`src/rtl/pe_stream_sched_pkg.sv`:
```
// Shared definitions for the per-PE stream scheduler: cfg field layout, phase encoding
// and the per-phase word-count rule.
package pe_stream_sched_pkg;

  localparam int CFG_W  = 13;
  localparam int CFG_DW = 12;
  localparam int RS_LSB = 10;
  localparam int U_BIT  = 9;
  localparam int P_LSB  = 7;
  localparam int F_LSB  = 2;
  localparam int Q_LSB  = 0;

  typedef enum logic [2:0] {
    PH_IDLE,
    PH_CFG,
    PH_FILTER,
    PH_IFMAP,
    PH_DW_IPSUM,
    PH_PW_IPSUM,
    PH_OPSUM,
    PH_DONE
  } phase_e;

  // Words the PE consumes/produces in a phase; cfg fields are stored minus one.
  function automatic logic [4:0] phase_count(input phase_e ph, input logic [CFG_W-1:0] c,
                                             input logic first_col);
    logic [4:0] p, q, rs, u;
    p  = {3'd0, c[P_LSB+:2]} + 5'd1;
    q  = {3'd0, c[Q_LSB+:2]} + 5'd1;
    rs = {3'd0, c[RS_LSB+:2]} + 5'd1;
    u  = {4'd0, c[U_BIT]} + 5'd1;
    case (ph)
      PH_FILTER:             phase_count = p * rs;
      PH_IFMAP:              phase_count = first_col ? rs : u;
      PH_DW_IPSUM:           phase_count = c[CFG_DW] ? q : p;
      PH_PW_IPSUM, PH_OPSUM: phase_count = p;
      default:               phase_count = 5'd0;
    endcase
  endfunction

endpackage

```
`src/rtl/pe_chan_demux.sv`:
```
// Steers upstream valid/ready onto the PE channel selected by the current phase.
// Purely combinational; a stalled side simply holds the other side's valid/ready low.
module pe_chan_demux
  import pe_stream_sched_pkg::*;
(
  input  phase_e phase_i,
  input  logic   in_valid_i,
  input  logic   filter_ready_i,
  input  logic   ifmap_ready_i,
  input  logic   dw_ready_i,
  input  logic   pw_ready_i,
  input  logic   opsum_valid_i,
  input  logic   out_ready_i,
  output logic   filter_valid_o,
  output logic   ifmap_valid_o,
  output logic   dw_valid_o,
  output logic   pw_valid_o,
  output logic   in_ready_o,
  output logic   out_valid_o,
  output logic   opsum_ready_o
);

  always_comb begin
    filter_valid_o = 1'b0;
    ifmap_valid_o  = 1'b0;
    dw_valid_o     = 1'b0;
    pw_valid_o     = 1'b0;
    in_ready_o     = 1'b0;
    out_valid_o    = 1'b0;
    opsum_ready_o  = 1'b0;
    case (phase_i)
      PH_FILTER: begin
        filter_valid_o = in_valid_i;
        in_ready_o     = filter_ready_i;
      end
      PH_IFMAP: begin
        ifmap_valid_o = in_valid_i;
        in_ready_o    = ifmap_ready_i;
      end
      PH_DW_IPSUM: begin
        dw_valid_o = in_valid_i;
        in_ready_o = dw_ready_i;
      end
      PH_PW_IPSUM: begin
        pw_valid_o = in_valid_i;
        in_ready_o = pw_ready_i;
      end
      PH_OPSUM: begin
        out_valid_o   = opsum_valid_i;
        opsum_ready_o = out_ready_i;
      end
      default: ;
    endcase
  end

endmodule

```
`src/rtl/pe_stream_sched.sv`:
```
// Job sequencer for one PE: config pulse, then filter/ifmap/ipsum/opsum phases per column.
// Handshakes pass through with zero latency; stalls on either side freeze state and counters.
module pe_stream_sched
  import pe_stream_sched_pkg::*;
#(
  parameter int DATA_BITS   = 32,
  parameter int CONFIG_SIZE = 13
) (
  input  logic                   clk,
  input  logic                   rst,
  input  logic                   start,
  input  logic [CONFIG_SIZE-1:0] cfg,
  output logic                   busy,
  output logic                   done,
  input  logic [DATA_BITS-1:0]   in_data,
  input  logic                   in_valid,
  output logic                   in_ready,
  output logic [DATA_BITS-1:0]   out_data,
  output logic                   out_valid,
  input  logic                   out_ready,
  output logic                   PE_en,
  output logic [CONFIG_SIZE-1:0] i_config,
  output logic [DATA_BITS-1:0]   ifmap,
  output logic [DATA_BITS-1:0]   filter,
  output logic [DATA_BITS-1:0]   depthwise_ipsum,
  output logic [DATA_BITS-1:0]   pointwise_ipsum,
  output logic                   ifmap_valid,
  output logic                   filter_valid,
  output logic                   depthwise_ipsum_valid,
  output logic                   pointwise_ipsum_valid,
  input  logic                   ifmap_ready,
  input  logic                   filter_ready,
  input  logic                   depthwise_ipsum_ready,
  input  logic                   pointwise_ipsum_ready,
  input  logic [DATA_BITS-1:0]   opsum,
  input  logic                   opsum_valid,
  output logic                   opsum_ready
);

  phase_e                 state_q;
  phase_e                 next_phase;
  logic [4:0]             word_cnt_q;
  logic [4:0]             col_cnt_q;
  logic [CONFIG_SIZE-1:0] cfg_q;
  logic [4:0]             phase_cnt;
  logic                   xfer;
  logic                   last_word;
  logic                   last_col;

  pe_chan_demux u_demux (
    .phase_i        (state_q),
    .in_valid_i     (in_valid),
    .filter_ready_i (filter_ready),
    .ifmap_ready_i  (ifmap_ready),
    .dw_ready_i     (depthwise_ipsum_ready),
    .pw_ready_i     (pointwise_ipsum_ready),
    .opsum_valid_i  (opsum_valid),
    .out_ready_i    (out_ready),
    .filter_valid_o (filter_valid),
    .ifmap_valid_o  (ifmap_valid),
    .dw_valid_o     (depthwise_ipsum_valid),
    .pw_valid_o     (pointwise_ipsum_valid),
    .in_ready_o     (in_ready),
    .out_valid_o    (out_valid),
    .opsum_ready_o  (opsum_ready)
  );

  assign filter          = in_data;
  assign ifmap           = in_data;
  assign depthwise_ipsum = in_data;
  assign pointwise_ipsum = in_data;
  assign out_data        = opsum;

  assign busy     = (state_q != PH_IDLE);
  assign done     = (state_q == PH_DONE);
  assign PE_en    = (state_q == PH_CFG);
  assign i_config = cfg_q;

  assign phase_cnt = phase_count(state_q, cfg_q, col_cnt_q == 5'd0);
  assign xfer      = (state_q == PH_OPSUM) ? (out_valid && out_ready) : (in_valid && in_ready);
  assign last_word = (word_cnt_q + 5'd1) == phase_cnt;
  assign last_col  = (col_cnt_q == cfg_q[F_LSB+:5]);

  always_comb begin
    next_phase = state_q;
    case (state_q)
      PH_FILTER:   next_phase = PH_IFMAP;
      PH_IFMAP:    next_phase = PH_DW_IPSUM;
      PH_DW_IPSUM: next_phase = cfg_q[CFG_DW] ? PH_PW_IPSUM : PH_OPSUM;
      PH_PW_IPSUM: next_phase = PH_OPSUM;
      PH_OPSUM:    next_phase = last_col ? PH_DONE : PH_IFMAP;
      default:     next_phase = state_q;
    endcase
  end

  always_ff @(posedge clk or posedge rst) begin
    if (rst) begin
      state_q    <= PH_IDLE;
      word_cnt_q <= '0;
      col_cnt_q  <= '0;
      cfg_q      <= '0;
    end else begin
      case (state_q)
        PH_IDLE: begin
          if (start) begin
            cfg_q      <= cfg;
            state_q    <= PH_CFG;
            word_cnt_q <= '0;
            col_cnt_q  <= '0;
          end
        end
        PH_CFG:  state_q <= PH_FILTER;
        PH_DONE: state_q <= PH_IDLE;
        default: begin
          if (xfer) begin
            if (last_word) begin
              word_cnt_q <= '0;
              state_q    <= next_phase;
              if (state_q == PH_OPSUM && !last_col) col_cnt_q <= col_cnt_q + 5'd1;
            end else begin
              word_cnt_q <= word_cnt_q + 5'd1;
            end
          end
        end
      endcase
    end
  end

endmodule

```
`config.mk`:
```
export PLATFORM = asap7
export DESIGN_NAME = pe_stream_sched
export DESIGN_NICKNAME = d
export VERILOG_FILES = /design/src/rtl/pe_stream_sched_pkg.sv /design/src/rtl/pe_chan_demux.sv /design/src/rtl/pe_stream_sched.sv
export SDC_FILE = /design/constraint.sdc
export NUM_CORES = 1
export LEC_CHECK = 0
export BUFFER_PORTS_ARGS = -buffer_cell BUFx4_ASAP7_75t_R
export CAP_MARGIN = 30
export CORE_ASPECT_RATIO = 1.2
export CORE_MARGIN = 1
export CORE_UTILIZATION = 40
export CORNER = BC
export DETAILED_ROUTE_END_ITERATION = 7
export PLACE_DENSITY = 0.79
export SLEW_MARGIN = 15
export SYNTH_ARGS = -nofsm -noshare
export SYNTH_HDL_FRONTEND = slang
export SYNTH_HIERARCHICAL = 1
export SYNTH_MINIMUM_KEEP_SIZE = 0
export SYNTH_SLANG_ARGS = --single-unit
```
`constraint.sdc`:
```
# times in ps, capacitances in fF
create_clock -name clk -period 500 [get_ports clk]
set_clock_uncertainty 10 [all_clocks]
set_input_delay 50 -clock clk [delete_from_list [all_inputs] [get_ports clk]]
set_output_delay 50 -clock clk [all_outputs]
set_load 2 [all_outputs]
```
# --- Word level (Yosys, flattened, before mapping) ---
# Index checks and enable logic that the tools add are counted.
# W data, S select, Z words.
classes:
  addsub: 6
  n_mul: 1
  eq_ne: 10
  muxes: 26
  n_bitwise: 1
  n_reduce_logical: 19
op_table:
  columns: ["operator", "n"]
  rows:
  - ["$mux W5", 6]
  - ["$pmux W5 S2", 2]
  - ["$pmux W5 S4", 1]
  - ["$mux W3", 6]
  - ["$pmux W3 S5", 1]
  - ["$eq A3 B3 Y1 const B", 4]
  - ["$add A5 B1 Y5 const B", 2]
  - ["$eq A5 B5 Y1", 2]
  - ["$add A2 B1 Y3 const B", 3]
  - ["$pmux W3 S3", 1]
  - ["$reduce_bool A4 Y1", 2]
  - ["$reduce_bool A8 Y1", 1]
  - ["$mux W1", 7]
  - ["$eq A3 B2 Y1 const B", 2]
  - ["$reduce_bool A2 Y1", 3]
  - ["$logic_not A5 Y1", 1]
  - ["$mul A3 B3 Y5", 1]
  - ["$reduce_and A5 Y1", 1]
  - ["$pmux W1 S4", 1]
  - ["$reduce_and A4 Y1", 1]
  - ["$reduce_or A2 Y1", 2]
  - ["$eq A3 B1 Y1 const B", 1]
  - ["$logic_and A1 B1 Y1", 3]
  - ["$logic_not A3 Y1", 1]
  - ["other kinds (8)", 8]
totals:
  regBits: 26
  inputBits: 87
  output_inout_bits: 183
  elab_cells: 67

# --- Depth between registers and ports, before layout ---
# Gate-level depths: netlist (run 1).
depth:
  word_depth: 7
  mapped_depth: 13
  ltp_nobuf: 11

# --- By module ---
# The synthesis (run 1) kept the hierarchy.
by_module_without_submodules:
  columns: ["mod", "instances", "cells_each", "area_per_inst_um2"]
  rows:
  - ["pe_stream_sched", 1, 394, 42.238]
  - ["pe_chan_demux", 1, 16, 1.400]

# --- Least setup slack after synthesis (run 1) ---
# No wires, ideal clock.
synth_timing:
  kind: "register -> register"
  from: "register state_q[0]"
  to: "register word_cnt_q[0]"
  t_arrival_ps: 283.2
  slack_ps: 191.8
  path_stages_with_launch: 12
  path_buffers: 1
  period_less_slack_ps: 308.2
  path_cell_list: "DFFASRHQNx1 -> INVx1 -> AND2x2 -> AO21x1 -> AO22x2 -> OA211x2 -> OR3x1 -> OA21x2 -> OA211x2 -> BUFx2 -> OR2x4 -> OAI21x1"
synth_rtl:
  columns: ["element", "line", "source"]
  rows:
  - ["start, declared", "pe_stream_sched.sv:40", "phase_e state_q;"]
  - ["start signal, assigned", "pe_stream_sched.sv:118", "state_q <= next_phase;"]
  - ["$eq A3 B3 Y1 or $eq A3 B2 Y1 (tied branches)", "pe_chan_demux.sv:31", "case (phase_i)"]
  - ["$pmux W1 S4 (*)", "pe_chan_demux.sv:31", null]
  - ["net in_ready", "pe_stream_sched.sv:17", "output logic in_ready,"]
  - ["$logic_and A1 B1 Y1 (*)", "pe_stream_sched.sv:80", "assign xfer = (state_q == PH_OPSUM) ? (out_valid && out_ready) : (in_valid && in_ready);"]
  - ["$mux W1 (*)", "pe_stream_sched.sv:80", null]
  - ["$reduce_bool A2 Y1 (no line) (*)", null, null]
  - ["$reduce_and A3 Y1 (no line) (*)", null, null]
  - ["end signal, assigned", "pe_stream_sched.sv:121", "word_cnt_q <= word_cnt_q + 5'd1;"]
  - ["end, declared", "pe_stream_sched.sv:42", "logic [4:0] word_cnt_q;"]
# Mark *: on every way through the listed nets, which the timed path passes. The rest lies on a longest branch. The select of a mux whose other input is x is not followed.
# A chain may end at the register's enable or synchronous reset.

# --- Worst setup path after layout (run 1) ---
layout_timing:
  from: "register state_q[0]"
  to: "register col_cnt_q[3]"
layout_between:
  elab_chain_len: 6
layout_lines:
  columns: ["element", "line", "source"]
  rows:
  - ["$eq A3 B3 Y1 (tied with other cells)", null, null]
  - ["$reduce_or A2 Y1 (tied with other cells)", "pe_stream_sched_pkg.sv:32", "case (ph)"]
  - ["$pmux W5 S4 or $logic_and A1 B1 Y1 (tied branches)", "pe_stream_sched_pkg.sv:32, pe_stream_sched.sv:80", null]
  - ["$eq A5 B5 Y1 or $mux W1 (tied branches)", "pe_stream_sched.sv:81, pe_stream_sched.sv:80", null]
  - ["$reduce_bool A2 Y1 (no line)", null, null]
  - ["$reduce_and A5 Y1 (no line)", null, null]
  - ["end signal, assigned", "pe_stream_sched.sv:119", "if (state_q == PH_OPSUM && !last_col) col_cnt_q <= col_cnt_q + 5'd1;"]
  - ["end, declared", "pe_stream_sched.sv:43", "logic [4:0] col_cnt_q;"]
# Several ways; a longest one is shown, not always the timed one.

==> results.txt, run 1 <==
At the placement stage, the worst setup path has a slack of 142 ps. Using the TritonRoute via totals, the vias-per-cell ratio works out to 6.76. The count of pins on the block boundary came out at 270. Entering global routing, the biggest net connects 27 pins. Cells fill 36.3% of the core in the end.

The total number of vias is 2644. The clock buffer count from CTS came out at 3. The first-pass GRT wire length came out at 1130 um.

The die extent in x is roughly 12 um. The top fanout value on the critical path came out at 13. Once detail routing completed, the nets flagged for antenna violations numbered 0. The remaining routing DRC violations came out at 0. The region available for standard cell placement spans 108 um2. After floorplanning, the core was divided into 42 placement rows. The iteration-0 DRC count of the detailed router is 48.

The total global routing track utilization came out at 5.41%. Summed over all instances, the cell type with the most area after synthesis is BUFx2_ASAP7_75t_R. The type of the worst setup path is reg2reg. Adding up every negative setup slack in the final design gives 0 ps.

The final count of pins violating max slew is 0. The power per cell area came out at approximately 18000 nW/um2. The relative slew slack is 50.0%.

The final count of negative-setup-slack endpoints came out at 0. The tree is rooted in a BUFx4_ASAP7_75t_R. The proportion of netlist area held by the largest area contributor is 28.4%. Broken down by cell family, the worst path's largest delay share belongs to simple AND/OR/NAND/NOR gates. TritonCTS built the clock tree.

At the worst endpoint, the required time is around 530 ps. The tree built by TritonCTS fans out to 26 sinks. The layer flagged by global routing as most heavily used is M2. The transition time at the pin with the least slew margin is 160 ps. The initial core utilization came out at between 40% and 50%. Clock-pin slew was measured on the worst setup and hold paths at 20 ps. By area the synthesized netlist is led by BUFx2_ASAP7_75t_R 28%, DFFASRHQNx1_ASAP7_75t_R 23%, OA21x2_ASAP7_75t_R 4.4%, AO21x1_ASAP7_75t_R 4.4%, XNOR2x2_ASAP7_75t_R 3.3%. The count of input and output buffers is 45. For this design, the slowest cell found on the critical path is DFFASRHQNx1_ASAP7_75t_R. The hold violation count in the final report came out at 0. The layout overhead on the synthesized area is -10.4%.

The worst setup path is launched from a flip-flop. The final critical path takes up between 70 and 80% of the cycle. The library cells used most frequently in the layout, excluding fill and tap cells, are 48 x BUFx4_ASAP7_75t_R, 27 x INVx1_ASAP7_75t_R, 26 x DFFASRHQNx1_ASAP7_75t_R, 26 x TIEHIx1_ASAP7_75t_R, 22 x AO21x1_ASAP7_75t_R.

The longest individual stage delay on the worst path is 74 ps. Synthesis inferred 26 register bits. The fraction of final layout cells sized beyond drive strength 1 is 38.1%. The number of post-CTS setup repair buffers is 0. Leaving out fill and tap cells, the most frequent cell in the layout is BUFx4_ASAP7_75t_R. The total overflow reported by the global router came out at 0. The number of buffers and inverters on the critical path is 1.

The first detailed-routing pass ran for 4 iterations. The worst hold path belongs to the class in2reg. The via count of the first global-routing pass is ~2.5k. Counting I/O delays and the setup requirement, the final critical path takes 364 ps.

The signal on the critical path passes through INVx1, AND2x2, AO21x1, AO22x2, OA211x2, OR3x1, OA21x2, NAND3x1, NOR2x1, AND5x1, OR3x2. The number of buffers added to fix hold violations after cts is 0. In this run, post-CTS repair resized a total of 0 instances. The wire length per cell came out at 1.83 um. The insertion delay to the later sink of the worst-skew pair is 40 ps. CTS built an H-tree with a depth of 1. The fill cell total of the finished layout came out at 530. In the final design database the tool counted 396 nets. Setup slack on the critical path of the routed design comes to 136 ps. The fmax is approximately 2.7 GHz. The clock passes through at most 2 buffers. The arrival time of data at the critical path endpoint is 392 ps.

The die area came out at about 160 um2. The flow ran to the end, and the final reports show no timing, DRC or antenna violations. The final wirelength came out at 715 um. The worst hold slack came out at 16.8 ps. In the global route stage, M4 resource usage came out at ~1.3%.

Summed over all nets, the half-perimeter wirelength after detailed placement is around 570 um. The proportion of synthesized chip area in sequential cells came out at 22.6%. The area occupied by multi-input gates is between 15 and 20 um2. The total number of yosys warnings came out at 33. The average instance in the mapped netlist occupies 0.106 um2. For this design the static power due to leakage is 21.6 nW.

Global routing consumed, on the M2 layer, 11.1% of the routing resources. The weighted congestion at the end of routability-driven global placement is 0.571. The post-synthesis instance area came out at 43.6 um2. The M3 track demand over resource came out at 10.8%.

The synthesized instance count came out at 410. Setup repair after global routing left no endpoint under its margin. The diode insertion count for antenna repair came out at 0. The post-synthesis cell type count is 41. The sequential cell area in the final layout is 9.86 um2. The category of the worst setup path capture point is a flip-flop.

The overall die height came out at 13.4 um. The number of violations of the max-capacitance limit came out at 0. The maximum vdd ir drop is 3.43 mV.
==> path summary, 6_finish.rpt <==
path	endpoint	depth (start not counted)	slack [ps]	startpoint
max in group asynchronous	state_q[1]$_DFFE_PP0P_	2	412	rst
worst min-delay path	i_config[10]$_DFFE_PP0P_	2	17	cfg[10]
worst max register to register	col_cnt_q[3]$_DFFE_PP0P_	11	136	state_q[0]$_DFFE_PP0P_
worst max-delay path	col_cnt_q[3]$_DFFE_PP0P_	11	136	state_q[0]$_DFFE_PP0P_
worst min register to register	word_cnt_q[4]$_DFFE_PP0P_	1	31	word_cnt_q[4]$_DFFE_PP0P_
min in group asynchronous	i_config[11]$_DFFE_PP0P_	2	42	rst
==> flip-flops by register name, summed over array words and instances (netlist names) <==
register    cells
state_q         3
col_cnt_q       5
word_cnt_q      5
i_config       13
==> cell type report <==
type                       instances  area share, %
clock buffer                       3          0.783
sequential                        26           25.2
multi-input combinational        177           49.6
inverter                          30           3.50
tap                               84           6.26
tie                               26           2.91
timing repair buffer              45           11.7
==> routing by layer <==
metal	wire length [um]	vias up
M1	-	965
M2	258	1315
M3	332	133
M4	59	159
M5	52	72
M6	12	0
M7	0	-
==> through the flow <==
step / power [W] / instance area (um2) / instances
global route: 0.000721 / 39.1 / 391
finish: 0.000694 / 39.1 / 391
global placement: 0.000653 / 38.8 / 388
CTS: 0.000696 / 39.1 / 391
floorplan: 0.000632 / 44.7 / 435
detailed placement: 0.000659 / 38.8 / 388
==> logic make-up (layout without fill, tap and decap cells) <==
family	count (synthesis)	count (layout)	share of synthesized area [%]
AO/OA/AOI/OAI	75	75	20.0
AND/OR/NAND/NOR	89	89	19.6
XOR/XNOR	13	13	4.78
buffers and inverters	206	78	32.9
other	1	26	0.100
flip-flops	26	26	22.6
==> power by group <==
| part | total, W | internal, W | switching (W) |
|---|---|---|---|
| Combinational | 0.000476 | 0.000256 | 0.000221 |
| Clock | 0.0000373 | 0.0000146 | 0.0000227 |
| Sequential | 0.000180 | 0.000120 | 0.0000607 |
| Total | 0.000694 | 0.000390 | 0.000304 |
==> Yosys cell counts (all sizes together) <==
master	number
OR5	1
OAI21	4
AO22	1
AO31	1
BUF	176
OR4	3
OA31	2
NOR2	13
OR3	13
DFFASRHQN	26
AND3	12
AND5	4
AO221	5
NOR3	1
TIEHI	1
OA22	3
AO32	2
XOR2	4
OA21	19
AND2	11
NAND3	1
AND4	9
XNOR2	9
OAI22	4
OR2	5
NAND2	16
AO21	22
INV	30
AOI211	2
OA211	4
AOI221	1
AOI21	5
Power figures use the tool's default switching activity.
==> run 2, diff against run 1 <==
--- a/config.mk
+++ b/config.mk
@@ -5,6 +5,7 @@
 export SDC_FILE = /design/constraint.sdc
 export NUM_CORES = 1
 export LEC_CHECK = 0
+export ABC_AREA = 1
 export BUFFER_PORTS_ARGS = -buffer_cell BUFx4_ASAP7_75t_R
 export CAP_MARGIN = 30
 export CORE_ASPECT_RATIO = 1.2
@@ -12,7 +13,7 @@
 export CORE_UTILIZATION = 40
 export CORNER = BC
 export DETAILED_ROUTE_END_ITERATION = 7
-export PLACE_DENSITY = 0.79
+export PLACE_DENSITY = 0.8
 export SLEW_MARGIN = 15
 export SYNTH_ARGS = -nofsm -noshare
 export SYNTH_HDL_FRONTEND = slang
==> constraint.sdc (replaced) <==
# times in ps, capacitances in fF
create_clock -name clk -period 330 [get_ports clk]
set_clock_uncertainty 10 [all_clocks]
set_input_delay 33 -clock clk [delete_from_list [all_inputs] [get_ports clk]]
set_output_delay 33 -clock clk [all_outputs]
set_load 2 [all_outputs]
==> results.txt, run 2 <==
Dividing the detail-routed wire length by the instance count gives 1.71 um. The die extent in x is 12.1 um. The worst setup path is launched from a flip-flop.

The setup TNS came out at 0 ps. The share of flip-flops with an asynchronous set or reset after synthesis came out at 100%. The first-pass GRT wire length is 1210 um. The post-detailed-route count of antenna-violating nets is 0. The top cell types in the final layout, fill and taps aside, are 48 x BUFx4_ASAP7_75t_R, 35 x INVx1_ASAP7_75t_R, 29 x NAND2x1_ASAP7_75t_R. The number of buffer and inverter stages on the critical path is 2. The repair_antennas step left the layout with diodes totalling 0.

The weighted congestion at the end of routability-driven global placement came out at 0.552. In this run the biggest area consumer among cell types represents 24.4% of the synthesized area. After layout, the worst path uses 93.2% of the clock period. The fraction of final layout cells sized beyond drive strength 1 came out at 26.6%. The overall die height is approximately 14 um. The cell type with the highest aggregate area in the netlist is BUFx2_ASAP7_75t_R. The flip-flop count of the largest register after layout came out at 13. Among all stages on the critical path, the largest delay is contributed by DFFASRHQNx1_ASAP7_75t_R. The number of levels the H-tree was split into is 1. Max-cap violations in this run came to 0. The clock-pin transition on the worst setup and hold timing paths is between 20 and 25 ps.

The total number of vias came out at 2865. Leaving out fill and tap cells, the most frequent cell in the layout is BUFx4_ASAP7_75t_R. Once the floorplan was initialized, standard cells occupied between 40 and 50% of the core. After global routing the overflow that remains totals 0. The count of input and output buffers is 45. The layout overhead on the synthesized area came out at -8.79%. The remaining routing DRC violations is 0. The final HPWL from detailed placement is 625 um. The total global routing track utilization is 5.29%. Buffers inserted during clock tree synthesis total 3. The maximum number of pins on one net before global-route repair came out at 27.

The flow ran to the end, and the final reports show no timing, DRC or antenna violations. In the post-synthesis netlist, the biggest area contributors are BUFx2_ASAP7_75t_R 24%, DFFASRHQNx1_ASAP7_75t_R 20%, NAND2x1_ASAP7_75t_R 5.2%, NOR2x1_ASAP7_75t_R 5.0%, AOI21x1_ASAP7_75t_R 4.8%. The path class of the tightest hold or removal check is in2reg. The final wirelength is 759 um. Among cell families on the critical path, the largest total delay comes from simple AND/OR/NAND/NOR gates. The proportion of synthesized chip area in sequential cells came out at 20.2%. The arrival time of data at the critical path endpoint came out at 328 ps. The final count of pins violating max slew is 0.

The TritonCTS clock tree is done. The type of the worst setup path is reg2reg. The first-pass iteration count of the detailed router is 2. The die area is 171 um2.

The count of pins on the block boundary is 270. The synthesized instance count is between 400 and 500. Of all nets on the critical path, the largest fanout is 12. The transition time at the pin with the least slew margin is approximately 160 ps. By count the netlist is led by 164 x BUFx2_ASAP7_75t_R, 35 x INVx1_ASAP7_75t_R, 29 x NAND2x1_ASAP7_75t_R. The leakage power is ~24 nW.

The required time reported for the critical path endpoint came out at around 350 ps. The net count of the finished layout came out at between 400 and 500. The design draws 0.00121 W.

The hold violation count in the final report is 0. The cell sitting at the root of the clock tree is a BUFx4_ASAP7_75t_R. Among all cell types in the netlist, the one instantiated most often is BUFx2_ASAP7_75t_R. The fmax is 3.25 GHz. The number of post-CTS setup repair buffers came out at 0. The number of register bits inferred by synthesis is 26. The longest individual stage delay on the worst path is 70 ps.

Setup repair after global routing left no endpoint under its margin. Summing every instance area after synthesis gives 48.9 um2. The number of buffers added to fix hold violations after cts came out at 0.

The core region is ~120 um2. The insertion delay to the later sink of the worst-skew pair came out at 42 ps. The relative slew slack came out at slightly below 50%.

The count of standard-cell rows is 44. The deepest clock path buffer count came out at 2. Walking the worst path, the cells encountered are INVx4, NAND3x2, NOR2x1, INVx1, AOI21x1, NOR2x1, AOI21x1, NAND3x1, OAI21x1, NAND2x2, NAND2x2, OAI21x1.

The shortest clock period the worst path allows after layout came out at 307 ps. The via count of the first global-routing pass is 2770. The power per cell area came out at 27200 nW/um2.

The number of different library cells used by synthesis comes to 35. The most common flop cell mapped by yosys is DFFASRHQNx1_ASAP7_75t_R. The sink count of the clock tree is 26. The number of gates resized after cts came out at 0. The vias per cell is 6.44.

The average size of a mapped cell is 0.108 um2. STA classifies the critical path endpoint as a flip-flop. The maximum vdd ir drop came out at ~5.0 mV.

The final count of negative-setup-slack endpoints came out at 0. For this run, the number of Yosys warnings is 33. The detailed router finished its first iteration with 45 violations.
-- run 2: changes by cell type after synthesis, sizes merged, moves of 11 or more --
| cell | previous run | this run |
|---|---|---|
| NOR2 | 13 | 33 |
| NAND2 | 16 | 41 |
| OA21 | 19 | 1 |
| AOI21 | 5 | 20 |
| OR3 | 13 | 2 |
| OAI21 | 4 | 17 |
| INV | 30 | 48 |
-- run 2: area by class of cell --
| class | count | area, um2 |
|---|---|---|
| well taps | 88 | 2.57 |
| clock buffers | 4 | 0.481 |
| repair buffers | 47 | 4.77 |
| inverters | 48 | 2.60 |
| tie cells | 26 | 1.14 |
| multi-input cells | 206 | 23.2 |
| flip-flops and latches | 26 | 9.86 |
| fillers | 563 | 74.7 |
-- run 2: logic make-up after synthesis --
kind of cell	after synthesis	share of synthesized area, %
compound gates	68	15.6
xor+xnor	11	3.64
buf+inv	221	32.3
flops	26	20.2
other cells	1	0.0894
simple gates	127	28.2
-- run 2: report_power, final --
part / switching (W) / internal, W / leakage (nW)
Combinational: 0.000526 / 0.000353 / 20.6
Clock: 0.0000375 / 0.0000356 / 0.381
Sequential: 0.0000856 / 0.000176 / 2.86
Total: 0.000649 / 0.000565 / 23.9
-- run 2: routing by layer --
metal / GRT usage (%) / wire length, um / vias up
M1: - / - / 1061
M2: 10.4 / 250 / 1419
M3: 11.7 / 386 / 153
M4: 1.58 / 68 / 171
M5: 1.48 / 47 / 61
M6: 0.635 / 7 / 0
M7: 0 / 0 / -
-- run 2: worst paths after layout --
path	startpoint	to	slack (ps)	depth (start not counted)
setup / recovery	state_q[1]$_DFFE_PP0P_	col_cnt_q[2]$_DFFE_PP0P_	23	12
hold / removal	cfg[5]	i_config[5]$_DFFE_PP0P_	5	3
setup reg to reg	state_q[1]$_DFFE_PP0P_	col_cnt_q[2]$_DFFE_PP0P_	23	12
hold reg to reg	word_cnt_q[2]$_DFFE_PP0P_	word_cnt_q[2]$_DFFE_PP0P_	35	1
max in group asynchronous	rst	word_cnt_q[3]$_DFFE_PP0P_	259	2
min in group asynchronous	rst	i_config[5]$_DFFE_PP0P_	27	2
-- run 2: tightest hold or removal path: cells and delay by family --
kind,cells,cell delay [ps]
AO/OA/AOI/OAI,1,12
AND/OR/NAND/NOR,1,11
buffers and inverters,1,15
-- run 2: per-stage QoR --
stage	instances	setup slack, ps	area [um2]	hold slack (ps)	utilization, %
floorplan	479	44.2	50.0	33.1	-
global placement	441	33.4	44.1	34.9	37.0
detailed placement	441	27.0	44.1	34.3	37.0
CTS	445	24.8	44.6	6.21	37.4
global route	445	11.5	44.6	4.95	37.4
finish	445	22.5	44.6	5.31	37.4
==> run 3, diff against run 2 <==
--- a/config.mk
+++ b/config.mk
@@ -8,12 +8,14 @@
 export ABC_AREA = 1
 export BUFFER_PORTS_ARGS = -buffer_cell BUFx4_ASAP7_75t_R
 export CAP_MARGIN = 30
+export CELL_PAD_IN_SITES_DETAIL_PLACEMENT = 2
+export CELL_PAD_IN_SITES_GLOBAL_PLACEMENT = 2
 export CORE_ASPECT_RATIO = 1.2
 export CORE_MARGIN = 1
-export CORE_UTILIZATION = 40
+export CORE_UTILIZATION = 21
 export CORNER = BC
 export DETAILED_ROUTE_END_ITERATION = 7
-export PLACE_DENSITY = 0.8
+export PLACE_DENSITY_LB_ADDON = 0.1
 export SLEW_MARGIN = 15
 export SYNTH_ARGS = -nofsm -noshare
 export SYNTH_HDL_FRONTEND = slang
==> results.txt, run 3 (synthesis gave the netlist of run 2 again) <==
The tree is rooted in a BUFx4_ASAP7_75t_R. The die extent in x is ~16 um. The clock buffer count from CTS is 3. The fill cell total of the finished layout is between 1k and 1.5k. From synthesis to final layout, the design area changed by -6.62%. Cells fill 20.0% of the core in the end. In this run the tool buffered the top-level ports with 45 buffer cells. The arrival time of data at the critical path endpoint is 327 ps. The final count of pins violating max slew is 0. The deepest clock path buffer count is 2. Excluding fillers, the count of instances in the completed layout stands at 481. Of the available clock period, the critical path in the final layout requires 92.5%. The kind of launch point of the worst setup path is a flip-flop. Clock-pin slew was measured on the worst setup and hold paths at 24 ps. The number of levels the H-tree was split into is 1. During I/O placement, the number of pins put on the boundary was 270.

Setup repair after global routing left no endpoint under its margin. The die area is 298 um2. The most frequent standard cell in the layout excluding fill and tap cells is BUFx4_ASAP7_75t_R. The maximum number of pins on one net before global-route repair came out at 27. The core area is 229 um2. The final count of negative-setup-slack endpoints is 0.

The post-detailed-route count of antenna-violating nets came out at 0. Routability-driven placement finished with a final weighted congestion of 0.520. The count of placed standard cells including taps is 477. The remaining routing DRC violations came out at 0. Summed over all nets, the half-perimeter wirelength after detailed placement is 866 um.

The top fanout value on the critical path came out at 12. The TritonCTS clock tree is done. The total number of vias is just under 3k. STA classifies the critical path endpoint as a flip-flop. The path class of the tightest hold or removal check is in2reg. The number of post-CTS setup repair buffers came out at 0. The initial utilization of the core area, before any placement, comes to roughly a fifth. The required time reported for the critical path endpoint came out at 352 ps.

The critical path is of the reg2reg type. The final wirelength came out at ~1100 um. The fraction of final layout cells sized beyond drive strength 1 is 27.0%. In the layout the commonest cells are 48 x BUFx4_ASAP7_75t_R, 35 x INVx1_ASAP7_75t_R, 29 x NAND2x1_ASAP7_75t_R. Headroom to the max-slew limit came out at 43.2%. The transition time at the pin with the least slew margin came out at 182 ps.

The number of violations of the max-capacitance limit is 0. The fmax is 3.28 GHz. The insertion delay to the later sink of the worst-skew pair came out at 43 ps. Before antenna repair, the detailed router went through 2 iterations. The sequential cell area in the final layout is 9.86 um2. The overall die height is roughly 19 um.

The number of gates resized after cts came out at 0. The count of standard-cell rows is 61. 0 antenna diodes ended up in the layout. The flip-flop count of the largest register after layout is 13.

The power per cell area came out at 26900 nW/um2. The vias per cell came out at 6.07. The maximum vdd ir drop is ~2.7 mV.

The total overflow reported by the global router is 0. The total global routing track utilization came out at 4.32%. The first routing iteration left 67 violations. Counting I/O delays and the setup requirement, the final critical path takes slightly above 300 ps.

The hold violation count in the final report came out at 0. The wire length per cell is approximately 2.2 um. After routing, the total negative slack on setup checks comes to 0 ps. The flow ran to the end, and the final reports show no timing, DRC or antenna violations. After the last flow step, the layout net total stands at 447. The via count of the first global-routing pass is 2945.

The number of buffers added to fix hold violations after cts came out at 0. For this design, the sink count on the clock tree is 26. The leakage power is 23.9 nW. The first-pass GRT wire length is ~1600 um. The area occupied by multi-input gates is 23.2 um2.
-- run 3: power by group --
part	switching [W]	total, W	leakage [nW]	internal [W]
registers	0.0000805	0.000257	2.86	0.000176
clock network	0.0000432	0.0000670	0.277	0.0000238
logic	0.000545	0.000903	20.8	0.000358
-- run 3: final cells by class --
class | count | area share (%)
Tap cell | 122 | 7.79
Inverter | 48 | 5.68
Timing Repair Buffer | 49 | 10.8
Clock buffer | 3 | 0.670
Clock inverter | 1 | 0.160
Tie cell | 26 | 2.49
Multi-Input combinational cell | 206 | 50.8
Sequential cell | 26 | 21.6
-- run 3: worst max-delay path: stages (launching register included) --
cell and delay (ps):
DFFASRHQNx1_ASAP7_75t_R 70, INVx4_ASAP7_75t_R 24, NAND3x2_ASAP7_75t_R 24, NOR2x1_ASAP7_75t_R 23, INVx1_ASAP7_75t_R 18, AOI21x1_ASAP7_75t_R 10
NOR2x1_ASAP7_75t_R 11, AOI21x1_ASAP7_75t_R 10, NAND3x1_ASAP7_75t_R 14, OAI21x1_ASAP7_75t_R 16, NAND2x2_ASAP7_75t_R 35, NAND2x2_ASAP7_75t_R 10
OAI21x1_ASAP7_75t_R 7
-- run 3: routing by layer --
metal | global-route usage [%] | wire, um | vias to the layer above
M7 | 0 | 0 | -
M6 | 0.341 | 5 | 0
M5 | 1.28 | 55 | 66
M4 | 1.10 | 49 | 185
M3 | 9.18 | 525 | 77
M2 | 9.16 | 417 | 1529
M1 | - | - | 1063
-- run 3: path summary, 6_finish.rpt --
check / from / end / slack [ps] / cells past startpoint
worst max-delay path: state_q[1]$_DFFE_PP0P_ / col_cnt_q[1]$_DFFE_PP0P_ / 25 / 12
worst min-delay path: cfg[1] / i_config[1]$_DFFE_PP0P_ / 4 / 3
worst max register to register: state_q[1]$_DFFE_PP0P_ / col_cnt_q[1]$_DFFE_PP0P_ / 25 / 12
worst min register to register: word_cnt_q[2]$_DFFE_PP0P_ / word_cnt_q[2]$_DFFE_PP0P_ / 36 / 1
max in group asynchronous: rst / i_config[7]$_DFFE_PP0P_ / 253 / 2
min in group asynchronous: rst / i_config[3]$_DFFE_PP0P_ / 27 / 2
-- run 3: through the flow --
| step | worst slack, ps | power (W) | hold WS, ps | instance area (um2) |
|---|---|---|---|---|
| 2_1_floorplan | 44.2 | 0.00110 | 33.1 | 50.0 |
| 3_3_place_gp | 28.5 | 0.00118 | 36.3 | 45.3 |
| 3_5_place_dp | 26.7 | 0.00118 | 36.3 | 45.3 |
| 4_1_cts | 24.0 | 0.00125 | 2.06 | 45.7 |
| 5_1_grt | 6.57 | 0.00129 | 0.991 | 45.7 |
| 6_report | 24.9 | 0.00123 | 3.91 | 45.7 |
